**src/rtl/pq_cmd_issuer.sv**
```systemverilog
// pq_cmd_issuer: issues ENQUEUE / DEQUEUE / REPLACE commands to a priority
// queue through single-cycle strobes. Each strobe is followed by a
// per-operation idle gap, and then a response is held until it is consumed.
// Commands that cannot be serviced are answered with an error and never
// touch the queue.
// Optional: define PQ_CMD_ISSUER_STATS_EN to add saturating issue/reject
// counters (o_issue_cnt, o_reject_cnt).
module pq_cmd_issuer #(
  parameter int DATA_WIDTH  = 16,
  parameter int ENQUEUE_GAP = 4,
  parameter int DEQUEUE_GAP = 24,
  parameter int REPLACE_GAP = 4
) (
  input  logic                  CLK,
  input  logic                  RSTn,
  input  logic                  i_cmd_valid,
  output logic                  o_cmd_ready,
  input  logic [1:0]            i_cmd_op,
  input  logic [DATA_WIDTH-1:0] i_cmd_data,
  output logic                  o_rsp_valid,
  input  logic                  i_rsp_ready,
  output logic [DATA_WIDTH-1:0] o_rsp_data,
  output logic                  o_rsp_err,
  output logic                  o_pq_wrt,
  output logic                  o_pq_read,
  output logic [DATA_WIDTH-1:0] o_pq_data,
  input  logic                  i_pq_full,
  input  logic                  i_pq_empty,
  input  logic [DATA_WIDTH-1:0] i_pq_data
`ifdef PQ_CMD_ISSUER_STATS_EN
  ,
  output logic [31:0]           o_issue_cnt,
  output logic [15:0]           o_reject_cnt
`endif
);

  localparam int MAX_GAP_01 = (ENQUEUE_GAP > DEQUEUE_GAP) ? ENQUEUE_GAP : DEQUEUE_GAP;
  localparam int MAX_GAP    = (MAX_GAP_01 > REPLACE_GAP) ? MAX_GAP_01 : REPLACE_GAP;
  localparam int CNT_W      = $clog2(MAX_GAP) + 1;

  typedef enum logic [1:0] {
    S_IDLE  = 2'd0,
    S_ISSUE = 2'd1,
    S_GAP   = 2'd2,
    S_RESP  = 2'd3
  } state_t;

  typedef enum logic [1:0] {
    OP_ENQ = 2'd0,
    OP_DEQ = 2'd1,
    OP_REP = 2'd2,
    OP_RSV = 2'd3
  } op_t;

  state_t                  state_q;
  state_t                  state_d;
  op_t                     op_q;
  op_t                     cmd_op;
  logic [DATA_WIDTH-1:0]   data_q;
  logic [DATA_WIDTH-1:0]   result_q;
  logic                    err_q;
  logic [CNT_W-1:0]        gap_q;
  logic [CNT_W-1:0]        gap_load;
  logic                    accept;
  logic                    reject;

  assign cmd_op = op_t'(i_cmd_op);
  assign accept = i_cmd_valid && (state_q == S_IDLE);

  // Rejection is judged on the flags seen in the acceptance cycle.
  always_comb begin
    reject = 1'b0;
    case (cmd_op)
      OP_ENQ:  reject = i_pq_full;
      OP_DEQ:  reject = i_pq_empty;
      OP_REP:  reject = i_pq_empty;
      default: reject = 1'b1;
    endcase
  end

  // Gap counter load value for the latched op (counts down to zero).
  always_comb begin
    gap_load = '0;
    case (op_q)
      OP_ENQ:  gap_load = CNT_W'(ENQUEUE_GAP - 1);
      OP_DEQ:  gap_load = CNT_W'(DEQUEUE_GAP - 1);
      OP_REP:  gap_load = CNT_W'(REPLACE_GAP - 1);
      default: gap_load = '0;
    endcase
  end

  // State register.
  always_ff @(posedge CLK or negedge RSTn) begin
    if (!RSTn) state_q <= S_IDLE;
    else       state_q <= state_d;
  end

  // Next-state logic.
  always_comb begin
    state_d = state_q;
    case (state_q)
      S_IDLE:  if (accept) state_d = reject ? S_RESP : S_ISSUE;
      S_ISSUE: state_d = S_GAP;
      S_GAP:   if (gap_q == '0) state_d = S_RESP;
      S_RESP:  if (i_rsp_ready) state_d = S_IDLE;
      default: state_d = S_IDLE;
    endcase
  end

  // Command latch, result capture and gap countdown.
  always_ff @(posedge CLK or negedge RSTn) begin
    if (!RSTn) begin
      op_q     <= OP_ENQ;
      data_q   <= '0;
      result_q <= '0;
      err_q    <= 1'b0;
      gap_q    <= '0;
    end else begin
      case (state_q)
        S_IDLE: begin
          if (accept) begin
            op_q     <= cmd_op;
            data_q   <= i_cmd_data;
            err_q    <= reject;
            result_q <= '0;
          end
        end
        S_ISSUE: begin
          result_q <= (op_q == OP_ENQ) ? '0 : i_pq_data;
          gap_q    <= gap_load;
        end
        S_GAP: begin
          if (gap_q != '0) gap_q <= gap_q - 1'b1;
        end
        default: ;
      endcase
    end
  end

  // Outputs decoded from the current state; strobes exist only in ISSUE.
  always_comb begin
    o_cmd_ready = (state_q == S_IDLE);
    o_rsp_valid = (state_q == S_RESP);
    o_rsp_data  = (state_q == S_RESP) ? result_q : '0;
    o_rsp_err   = (state_q == S_RESP) && err_q;
    o_pq_wrt    = (state_q == S_ISSUE) && ((op_q == OP_ENQ) || (op_q == OP_REP));
    o_pq_read   = (state_q == S_ISSUE) && ((op_q == OP_DEQ) || (op_q == OP_REP));
    o_pq_data   = (state_q == S_ISSUE) ? data_q : '0;
  end

`ifdef PQ_CMD_ISSUER_STATS_EN
  logic [31:0] issue_cnt_q;
  logic [15:0] reject_cnt_q;

  // Saturating activity counters.
  always_ff @(posedge CLK or negedge RSTn) begin
    if (!RSTn) begin
      issue_cnt_q  <= '0;
      reject_cnt_q <= '0;
    end else begin
      if ((state_q == S_ISSUE) && (issue_cnt_q != '1))
        issue_cnt_q <= issue_cnt_q + 1'b1;
      if (accept && reject && (reject_cnt_q != '1))
        reject_cnt_q <= reject_cnt_q + 1'b1;
    end
  end

  assign o_issue_cnt  = issue_cnt_q;
  assign o_reject_cnt = reject_cnt_q;
`endif

endmodule

```
**config.mk**
```make
export PLATFORM = ihp-sg13g2
export DESIGN_NAME = pq_cmd_issuer
export DESIGN_NICKNAME = d
export VERILOG_FILES = /design/src/rtl/pq_cmd_issuer.sv
export SDC_FILE = /design/constraint.sdc
export NUM_CORES = 1
export LEC_CHECK = 0
export BUFFER_PORTS_ARGS = -buffer_cell sg13g2_buf_2
export CORE_MARGIN = 20
export CORE_UTILIZATION = 31
export DETAILED_ROUTE_END_ITERATION = 16
export PLACE_DENSITY_LB_ADDON = 0.2
export SYNTH_ARGS = -nofsm -noshare
export SYNTH_HDL_FRONTEND = slang
export SYNTH_SLANG_ARGS = --single-unit
```
**constraint.sdc**
```tcl
create_clock -name CLK -period 2.35 [get_ports CLK]
set_clock_uncertainty 0.05 [all_clocks]
set_input_delay 0.1175 -clock CLK [delete_from_list [all_inputs] [get_ports CLK]]
set_output_delay 0.1175 -clock CLK [all_outputs]
set_load 0.02 [all_outputs]
```
==> results of run 1 <==
==> worst max-delay path: stages, from the launching register on <==
cell	delay, ns
sg13g2_dfrbpq_1	0.23
sg13g2_buf_1	0.15
sg13g2_inv_1	0.11
sg13g2_nor2_2	0.15
sg13g2_buf_1	0.18
sg13g2_buf_1	0.17
sg13g2_and2_1	0.12
sg13g2_buf_2	0.10
==> final cells by class <==
class | count | area share
clock inverters | 5 | 0.00587
clock buffers | 9 | 0.0282
repair buffers | 100 | 0.196
inverters | 22 | 0.0258
multi-input cells | 122 | 0.290
flip-flops and latches | 43 | 0.454
==> cell usage after synthesis (all sizes together) (3+ instances only) <==
library cell   n  area [um^2]
nand4          3         32.7
dfrbpq        43         2110
a21oi          5         45.4
a22oi         19          206
mux2          20          363
and2          36          327
nand3          4         36.3
nand2          4         29.0
nor2           7         54.4
or2            3         27.2
inv           22          120
nor4           3         32.7
buf           11          140
o21ai          7         63.5
nor2b          4         43.5
==> power breakdown <==
group	switching, W	internal [W]	total [W]
logic	0.000324	0.000322	0.000646
clock network	0.000167	0.000147	0.000315
registers	0.000129	0.00141	0.00154
==> metal layers <==
metal | routed length, um | part of all wire | vias to the layer above
Metal5 | 0 | 0 | -
Metal4 | 42 | 0.0052 | 0
Metal3 | 3360 | 0.42 | 8
Metal2 | 4620 | 0.58 | 712
Metal1 | - | - | 903
==> final timing paths <==
check | depth (start not counted) | endpoint | from | slack, ns
hold / removal | 3 | result_q[14]$_DFFE_PN0P_ | i_pq_data[14] | 0.02
setup reg to reg | 7 | result_q[15]$_DFFE_PN0P_ | state_q[1]$_DFFE_PN0P_ | 0.96
setup / recovery | 7 | o_rsp_data[12] | state_q[1]$_DFFE_PN0P_ | 0.73
hold reg to reg | 2 | gap_q[5]$_DFFE_PN0P_ | gap_q[5]$_DFFE_PN0P_ | 0.25
min in group asynchronous | 1 | data_q[12]$_DFFE_PN0P_ | RSTn | 0.07
max in group asynchronous | 3 | result_q[12]$_DFFE_PN0P_ | RSTn | 1.64
==> per-stage QoR <==
stage	worst slack, ns	power [W]	utilization
after floorplan	1.46	0.00201	-
after global placement	0.951	0.00220	0.381
after detailed placement	0.944	0.00220	0.381
after CTS	0.690	0.00252	0.396
after global routing	0.550	0.00263	0.402
final	0.732	0.00250	0.402
==> logic make-up after synthesis <==
group | synth area share
AOI/OAI and AO/OA | 0.0849
buffers and inverters | 0.0699
DFF | 0.568
muxes | 0.0978
and+or+nand+nor | 0.179
==> sequential cells by signal (all words and copies together) (netlist names) <==
register	cells
data_q	16
result_q	16
gap_q	6
op_q	2
state_q	2
err_q	1
==> reports/summary.md, run 1 <==
The number of buffers inserted during clock tree synthesis was 9; the via count of the first global-routing pass was 1730. Metal2 layer usage reported by global route: 0.133. The final critical path time including I/O delays and setup works out to 1.62 ns. The analysis attributes to cell leakage a power of 451 nW. Tap insertion was completed with 0 tapcells. The sequential cells in the finished layout cover a total of 2110 um^2. The sequential fraction of the synthesis area was 0.568; the chip height was 149 um. Synthesis produced 198 cells. The final hold violation count is 0. Of all nets on the critical path, the largest fanout is 8. For the remaining design rule violation count, the log shows 0.

The capturing element type of the critical path was an output port. The Metal4 track utilization from global routing was 0; the post-detailed-route count of antenna-violating nets was 0. The starting density of the core was 0.322; the maximum number of buffers from clock root to sink was 2. The flow ran to the end, and the final reports show no timing, DRC or antenna violations. In the layout the commonest cells are 76 x sg13g2_buf_2, 43 x sg13g2_dfrbpq_1, 36 x sg13g2_and2_1. Dividing the detail-routed wire length by the instance count gives 26.7 um. 77 I/O pins were placed.

The setup TNS is 0 ns, and the final hold slack is 0.0237 ns. The floorplan step defined a core boundary enclosing 11500 um^2. The logs give 46 for the violation count after the first detailed-routing iteration and 6410 um for the detailed-placement wirelength estimate.

The tools report the startpoint kind of the worst setup timing path as a flip-flop. Counting flops and latches in the post-synthesis netlist gives 43. The H-tree generated during clock tree synthesis spans 3 levels. The ratio of final minimum period to clock period was 0.688. The run gives 0.00257 V as the worst vdd rail ir drop. Data on the critical path is required at its endpoint by 2.18 ns.

Buffers placed on the I/O ports in this run total 76. After global routing, the most crowded layer is Metal2. The setup path with the least slack is of type reg -> out. For the total of hold buffers inserted after clock tree synthesis, the log shows 1. The synthesized netlist occupies a cell area of 3710 um^2. First-pass GRT wire length: 11900 um. The predominant post-synthesis flop cell was sg13g2_dfrbpq_1.

Most frequent standard cell in the layout excluding fill and tap cells: sg13g2_buf_2. At the worst endpoint, the arrival time is 1.45 ns. For the number of iterations in the first detailed-routing pass, the log shows 4. In this run the post-CTS setup repair buffer count came out at 0. The clock slew at the register clock pins of the worst setup and hold paths is 0.05 ns. The number of max-cap violations is 0. Averaged over all synthesized cells, the footprint is 18.7 um^2. The overall die width is 149 um, and the number of cells after detailed placement is 282.

The tools report the root buffer selected by CTS as sg13g2_buf_4. The repair_antennas step left the layout with diodes totalling 0. The logs give 8020 um for the wire length after detailed routing and 0.23 ns for the clock insertion delay at the later pin of the skew report. TritonCTS built the clock tree. CTS saw 43 sinks. Post-cts repair resize count: 0. Synthesis instantiated 24 different standard cells from the library.

The fraction of layout instances using a drive strength above 1 is 0.296. Setup repair after global routing left no endpoint under its margin. The global routing usage on Metal3 is 0.0753. Mean number of vias per cell: 5.39. At the end of routability-driven placement, the weighted congestion stood at 0.533. The number of nets in the synthesized netlist is 238.

The net count of the finished layout is 338. For the number of antenna violations at the first check in global routing, the log shows 0. The path category of the worst min-delay check is in -> reg.

The total grt overflow is 0, and the slew at the pin closest to its max-slew limit is 0.383 ns. The max-fanout violation count is 0, and the post-placement cell area is 4400 um^2. The logs give 22300 um^2 for the area enclosed by the die boundary and 0 for the max-slew violation total from the final report.

The final non-filler cell total was 301. For this run, the top clock speed supported by timing is 0.618 GHz. The relative max-transition margin came out at 0.847. The finished layout cell area was 4640 um^2. For the final setup violation count, the log shows 0. Entering global routing, the biggest net connects 9 pins. Summing all multi-input logic gate instances after layout gives 1340 um^2. After filler insertion, the fill cell instance count of the layout stands at 744. Compared with the post-synthesis result, the final layout area differs by 25.0%. For this design the ratio of total power to cell area is 539 nW/um^2.

The synthesis warning total is 1. The logs give 0.0503 for the overall routing resource usage and 28 for the row count. The overall via count from detail_route was 1623.
Note: power is estimated with default switching activity, not from simulation.
==> run 2: changes to the inputs <==
==> constraint.sdc (replaced) <==
create_clock -name CLK -period 1.5 [get_ports CLK]
set_clock_uncertainty 0.05 [all_clocks]
set_input_delay 0.075 -clock CLK [delete_from_list [all_inputs] [get_ports CLK]]
set_output_delay 0.075 -clock CLK [all_outputs]
set_load 0.02 [all_outputs]
==> run 2 against run 1 <==
Net effect: sequential share of layout area down 4.5 points; via count increased by 8.1%; design area is 11% higher; die area unchanged; critical path type unchanged; non-clock buffer count is 31 higher; global-route usage up 0.19 points; setup slack lost 0.59 ns; first-iteration DRC count up 6.5%; final cell count is 10% higher; count of clock-buffer cells in the layout unchanged; flip-flop and latch count unchanged.
==> reports/summary.md, run 2 (same netlist as run 1, synthesis figures left out) <==
The number of buffers inserted during clock tree synthesis came out at 9. Start-to-end type of the worst setup path: reg -> out. The clock slew at the register clock pins of the worst setup and hold paths is 0.05 ns. The flow ran to the end, and the final reports show no timing, DRC or antenna violations.

The first global-routing pass estimated 12800 um of wire. The capturing element type of the critical path was an output port. By instance count, the cell type seen most on the critical path is sg13g2_buf_2. The final hold violation count was 0. The number of max-cap violations is 0, and the routed length per instance is 25.6 um. Across the VDD grid, the largest voltage drop is 0.00483 V.

The count of nets left with antenna violations once routing finished came out at 0. The root buffer cell chosen for the clock tree is sg13g2_buf_4. The overall die width is 149 um. The total grt overflow was 0. For the final cell utilization of the core, the log shows 0.446.

The routability congestion estimate is 0.531, and the number of setup buffers added after CTS is 0. The H-tree was split into 3 levels. The number of nets in the layout came out at 369. The design draws 0.00397 W.

The ratio of final minimum period to clock period came out at 0.906. Power spread over the standard cell area amounts to 770 nW/um^2. The largest registers in the layout are data_q x16, result_q x16, gap_q x6. The first routing iteration left 49 violations.

At the pin with the least slew margin, the transition time is 0.280 ns. Setup repair after global routing left no endpoint under its margin. In this run the static leakage power is 431 nW. The logs give 0.736 GHz for the achievable frequency and 0 for the well-tap cell count.

The highest-delay cell along the critical path was sg13g2_dfrbpq_1. For the area enclosed by the die boundary, the log shows 22300 um^2. Together, buffers and inverters on the worst path number 4. The repair_antennas step left the layout with diodes totalling 0. For the final routed database, the setup TNS stands at 0 ns. Traced cell by cell, the critical path runs through buf_1, inv_1, nor2_2, buf_2, and2_1, buf_2.

CTS saw 43 sinks. The library cell used most frequently in the layout, excluding fill and tap cells, is sg13g2_buf_2. The maximum number of pins on one net before global-route repair is 9, and the wire length after detailed routing is 8500 um. The fraction of layout instances using a drive strength above 1 is 0.280, and the total area of multi-input combinational cells is 1340 um^2.

Number of port buffers: 76. Once detailed placement completed, the half-perimeter wirelength came to 6320 um. In this run the standard cell core region covers 11500 um^2. Counting along the longest clock path gives a buffer depth of 2. For this run, design rule violations remaining after detail routing come to 0. After layout, the minimum clock period comes to 1.36 ns. The maximum cell stage delay along the critical path works out to 0.24 ns. TritonCTS built the clock tree. The via count of the first global-routing pass is 1895, and the overall routing resource usage is 0.0522.

Starting density of the core: 0.322. The routed layout has 1754 vias. The tools report the max-slew violation total from the final report as 0. The pre-antenna-repair detailed-routing pass consisted of 4 iterations. The sequential cells in the finished layout cover a total of 2110 um^2. The layout has 710 filler cells.

For the arrival time of data at the critical path endpoint, the log shows 1.23 ns. The worst hold path belongs to the class in -> async. Setup violations remaining at the end of the flow were counted as 0.

Relative to the synthesized area, the layout overhead comes to 38.7%. The relative max-transition margin came out at 0.888. In this run the core area contains 28 standard-cell rows. The run gives 0.23 ns as the clock insertion delay at the later pin of the skew report.

The tools report the startpoint kind of the worst setup timing path as a flip-flop. Dividing the detail-routed via count by the number of cells gives 5.28. The family of cells with the greatest summed delay on the critical path was buffers and inverters.

The max-fanout violation count was 0; the number of top-level design ports was 77. From bottom edge to top edge, the die measures 149 um. Leaving out fill and tap cells, the most frequent cells in the layout are 79 x sg13g2_buf_2, 43 x sg13g2_dfrbpq_1, 36 x sg13g2_and2_1. The number of antenna violations at the first check in global routing came out at 0.

In this run the worst path has a maximum fanout of 8. The required time of the worst setup path came out at 1.37 ns.
-- run 2: changes by cell type in the layout (fill, tap and decap cells not counted), sizes merged --
| cell | before | now |
|---|---|---|
| dlygate4sd3 | 5 | 35 |
| buf | 104 | 105 |
-- run 2: metrics by stage --
step                area [um^2]  hold slack (ns)  worst slack, ns  std cells
global route               5150           0.0408           0.0133        332
global placement           4410            0.186            0.386        283
floorplan                  3710            0.104            0.615        198
finish                     5150           0.0412            0.142        332
CTS                        5110         0.000999           0.0903        330
detailed placement         4410            0.185            0.342        283
-- run 2: repair_timing --
item | 4_1_cts | 5_1_grt
hold buffers | 33 | 2
resized for setup | 0 | 2
endpoints found under the setup margin | 0 | 15
endpoints found under the hold margin | 33 | 2
-- run 2: cell type report --
cell class	instances	area share
sequential	43	0.409
clock inverter	5	0.00529
clock buffer	9	0.0254
timing repair buffer	131	0.276
inverter	22	0.0233
multi-input combinational	122	0.261
-- run 2: worst register-to-register path, stage by stage, from the launching register on --
cell	delay, ns
sg13g2_dfrbpq_1	0.24
sg13g2_nor2b_2	0.19
sg13g2_nor2b_2	0.19
sg13g2_buf_1	0.19
sg13g2_a22oi_1	0.12
sg13g2_inv_1	0.04
-- run 2: per-layer routing --
| metal | GRT usage | wire length (um) |
|---|---|---|
| Metal2 | 0.139 | 5040 |
| Metal3 | 0.0775 | 3440 |
| Metal4 | 0 | 28 |
| Metal5 | 0 | 0 |
-- run 2: final timing paths --
check	slack [ns]	start	endpoint	depth (start not counted)
max in group asynchronous	0.92	RSTn	result_q[2]$_DFFE_PN0P_	3
worst max register to register	0.36	state_q[0]$_DFFE_PN0P_	result_q[3]$_DFFE_PN0P_	5
worst min-delay path	0.04	RSTn	data_q[1]$_DFFE_PN0P_	1
min in group CLK	0.10	i_cmd_valid	state_q[1]$_DFFE_PN0P_	5
worst max-delay path	0.14	state_q[0]$_DFFE_PN0P_	o_rsp_data[4]	6
worst min register to register	0.25	gap_q[5]$_DFFE_PN0P_	gap_q[5]$_DFFE_PN0P_	2
-- run 2: report_power, final --
| part | internal [W] | total, W | switching [W] |
|---|---|---|---|
| Combinational | 0.000550 | 0.00107 | 0.000516 |
| Clock | 0.000230 | 0.000485 | 0.000254 |
| Sequential | 0.00221 | 0.00241 | 0.000207 |
| Total | 0.00299 | 0.00397 | 0.000977 |
==> run 3: changes to the inputs <==
--- a/config.mk
+++ b/config.mk
@@ -7,9 +7,10 @@
 export LEC_CHECK = 0
 export BUFFER_PORTS_ARGS = -buffer_cell sg13g2_buf_2
 export CORE_MARGIN = 20
-export CORE_UTILIZATION = 31
+export CORE_UTILIZATION = 25
 export DETAILED_ROUTE_END_ITERATION = 16
 export PLACE_DENSITY_LB_ADDON = 0.2
+export SETUP_SLACK_MARGIN = 0.02
 export SYNTH_ARGS = -nofsm -noshare
 export SYNTH_HDL_FRONTEND = slang
 export SYNTH_SLANG_ARGS = --single-unit
==> run 3 against run 2 <==
Net effect: global-route usage fell by 0.67 points; combinational power about the same; first-iteration DRC count shrank 39%; highest routed layer unchanged; largest power group unchanged; sequential share of layout area fell by 0.39 points; largest cell class unchanged; critical path type unchanged.
==> reports/summary.md, run 3 (same netlist as run 1, synthesis figures left out) <==
The flow ran to the end, and the final reports show no timing, DRC or antenna violations. The run gives 938 as the count of filler cells inserted in the layout. In this run the standard cell core region covers 14200 um^2. Counting cells, the worst reg-to-reg path comes to 4. During I/O placement, the number of pins put on the boundary was 77. The capturing element type of the critical path was an output port.

The overall via count from detail_route came out at 1734. The maximum level of the CTS H-tree was 3. The startpoint kind of the worst setup timing path was a flip-flop.

In this run the worst hold path is classified as in -> async. The tools report the leakage power as 595 nW. The mean number of vias per cell works out to 5.21. Leaving out fill and tap cells, the most frequent cells in the layout are 79 x sg13g2_buf_2, 43 x sg13g2_dfrbpq_1, 36 x sg13g2_and2_1. The run gives 1.37 ns as the required time of the worst setup path.

The run gives 2 as the maximum number of buffers from clock root to sink. Once layout is complete, the cells apart from fillers number 333. The number of setup buffers added after CTS was 0.

TritonCTS built the clock tree. The net count of the finished layout is 370. For this design, the sink count on the clock tree is 43. The fraction of layout instances using a drive strength above 1 was 0.285. Measured along the y axis, the die boundary spans 162 um. For this run, design rule violations remaining after detail routing come to 0. The endpoint identified for the worst register-to-register timing path is result_q[5]$_DFFE_PN0P_. The largest registers in the layout are data_q x16, result_q x16, gap_q x6.

The share of total power in combinational logic was 0.274. The ratio of final minimum period to clock period came out at 0.868. Setup violations remaining at the end of the flow were counted as 0. The sequential cell fraction of total power is 0.603, and the final critical path time including I/O delays and setup is 1.30 ns. The tools report the Metal3 wire length as 3860 um. The setup TNS is 0 ns, and the area added between synthesis and finish is 40.0%.

The first-pass GRT wire length was 13000 um; the detailed-placement wirelength estimate was 6610 um. The tools report the root buffer selected by CTS as sg13g2_buf_4. The number of cells after detailed placement came out at 284. Leaving out fill and tap cells, the most frequent cell in the layout is sg13g2_buf_2. The flow inserted 0 tap cells. For the via count of the first global-routing pass, the log shows 1970. Max-slew violation total from the final report: 0.

Across the run, the number of max-cap violations was 0. The internal power component was 0.00302 W; the row count was 31. In this run the worst path has a maximum fanout of 8. The logs give 1.18 ns for the arrival time of data at the critical path endpoint and 0.0455 for the overall routing resource usage. In this run the register-to-register setup slack is 0.28 ns. The tools report the number of buffers inserted during clock tree synthesis as 9. The detail route stage leaves a number of antenna-violating nets equal to 0.

The violation count after the first detailed-routing iteration was 30. The start-to-end type of the worst setup path is reg -> out. For the worst-skew pair, the clock arrives at the later sink with an insertion delay of 0.23 ns. The max-fanout violation count came out at 0.

The slew at the pin closest to its max-slew limit works out to 0.463 ns. The detailed router put a total of 4730 um of wire on Metal2. Input and output buffers added on the ports amount to 76.

The net load switching power is 0.000995 W. The worst-case IR drop observed on VDD is 0.00601 V. The worst register-to-register path begins at state_q[0]$_DFFE_PN0P_.

Relative max-transition margin: 0.815. The tools report the clock share of power as 0.123. For this block, the routed nets add up to 8620 um of wire. Setup repair after global routing left no endpoint under its margin. The total grt overflow was 0; the share of total power consumed by net switching was 0.248. The final hold slack was 0.0261 ns; the final hold violation count was 0.

Measured along the x axis, the die boundary spans 162 um. After detailed routing, the average wire length per cell comes to 25.9 um. The congestion estimate from routability-driven global placement came to 0.524.

For the number of iterations in the first detailed-routing pass, the log shows 4. The tools report the starting density of the core as 0.261. Maximum number of pins on one net before global-route repair: 9. Clock-pin slew was measured on the worst setup and hold paths at 0.05 ns. The logs give 0 for the number of antenna violations at the first check in global routing and 0.768 GHz for the achievable frequency.

The area enclosed by the die boundary was 26200 um^2; the Metal4 wire length was 28 um. The number of antenna diodes in the final layout is 0. Power spread over the standard cell area amounts to 773 nW/um^2.
-- run 3: cell count changes in the layout (fill, tap and decap cells not counted) --
| cell | before | now |
|---|---|---|
| sg13g2_buf_4 | 10 | 9 |
| sg13g2_buf_1 | 16 | 15 |
| sg13g2_buf_8 | 0 | 3 |
-- run 3: final cells by class --
type | instances | area, um^2 | area share
flip-flops and latches | 43 | 2110 | 0.405
multi-input cells | 122 | 1340 | 0.259
clock inverters | 5 | 27.2 | 0.00524
clock buffers | 9 | 131 | 0.0251
inverters | 22 | 120 | 0.0230
repair buffers | 132 | 1470 | 0.282
-- run 3: timing repair --
| action | in CTS | in global routing |
|---|---|---|
| setup endpoints to repair | 0 | 11 |
| endpoints found under the hold margin | 35 | 0 |
| gates resized for setup | 0 | 2 |
| hold buffers | 35 | 0 |
-- run 3: worst max-delay path by stage --
| stage | start | endpoint | slack (ns) | cells after the start |
|---|---|---|---|---|
| final | state_q[1]$_DFFE_PN0P_ | o_rsp_data[3] | 0.20 | 5 |
| after global routing | state_q[1]$_DFFE_PN0P_ | o_rsp_data[1] | 0.06 | 5 |
| after CTS | state_q[1]$_DFFE_PN0P_ | o_rsp_data[2] | 0.11 | 5 |
| after detailed placement | state_q[0]$_DFFE_PN0P_ | result_q[3]$_DFFE_PN0P_ | 0.27 | 4 |
| after global placement | state_q[0]$_DFFE_PN0P_ | result_q[3]$_DFFE_PN0P_ | 0.33 | 4 |
| after floorplan | gap_q[0]$_DFFE_PN0P_ | gap_q[1]$_DFFE_PN0P_ | 0.61 | 4 |
-- run 3: through the flow --
step	utilization	worst slack [ns]	instance area, um^2	total power [W]
after global placement	0.314	0.330	4460	0.00349
after detailed placement	0.314	0.267	4460	0.00349
after CTS	0.365	0.109	5190	0.00405
final	0.365	0.197	5200	0.00401
after global routing	0.365	0.0590	5200	0.00424
after floorplan	-	0.615	3710	0.00314
-- run 3: routing by layer --
layer   up-vias  part of all wire  GRT usage
Metal1      966                 -          -
Metal2      760              0.55      0.112
Metal3        8              0.45     0.0741
Metal4        0            0.0032          0
Metal5        -                 0          0
-- run 3: critical path, stage by stage (launching register included) --
cell             delay (ns)
sg13g2_dfrbpq_1        0.27
sg13g2_inv_1           0.14
sg13g2_nor2_2          0.18
sg13g2_buf_2           0.16
sg13g2_and2_1          0.10
sg13g2_buf_2           0.09
-- run 3: power by group through the flow --
stage | combinational [W] | sequential [W] | clock [W]
6_report | 0.00110 | 0.00242 | 0.000494
5_1_grt | 0.00122 | 0.00246 | 0.000562
4_1_cts | 0.00112 | 0.00242 | 0.000519
3_5_place_dp | 0.00106 | 0.00243 | 0
3_3_place_gp | 0.00105 | 0.00244 | 0
2_1_floorplan | 0.000788 | 0.00236 | 0
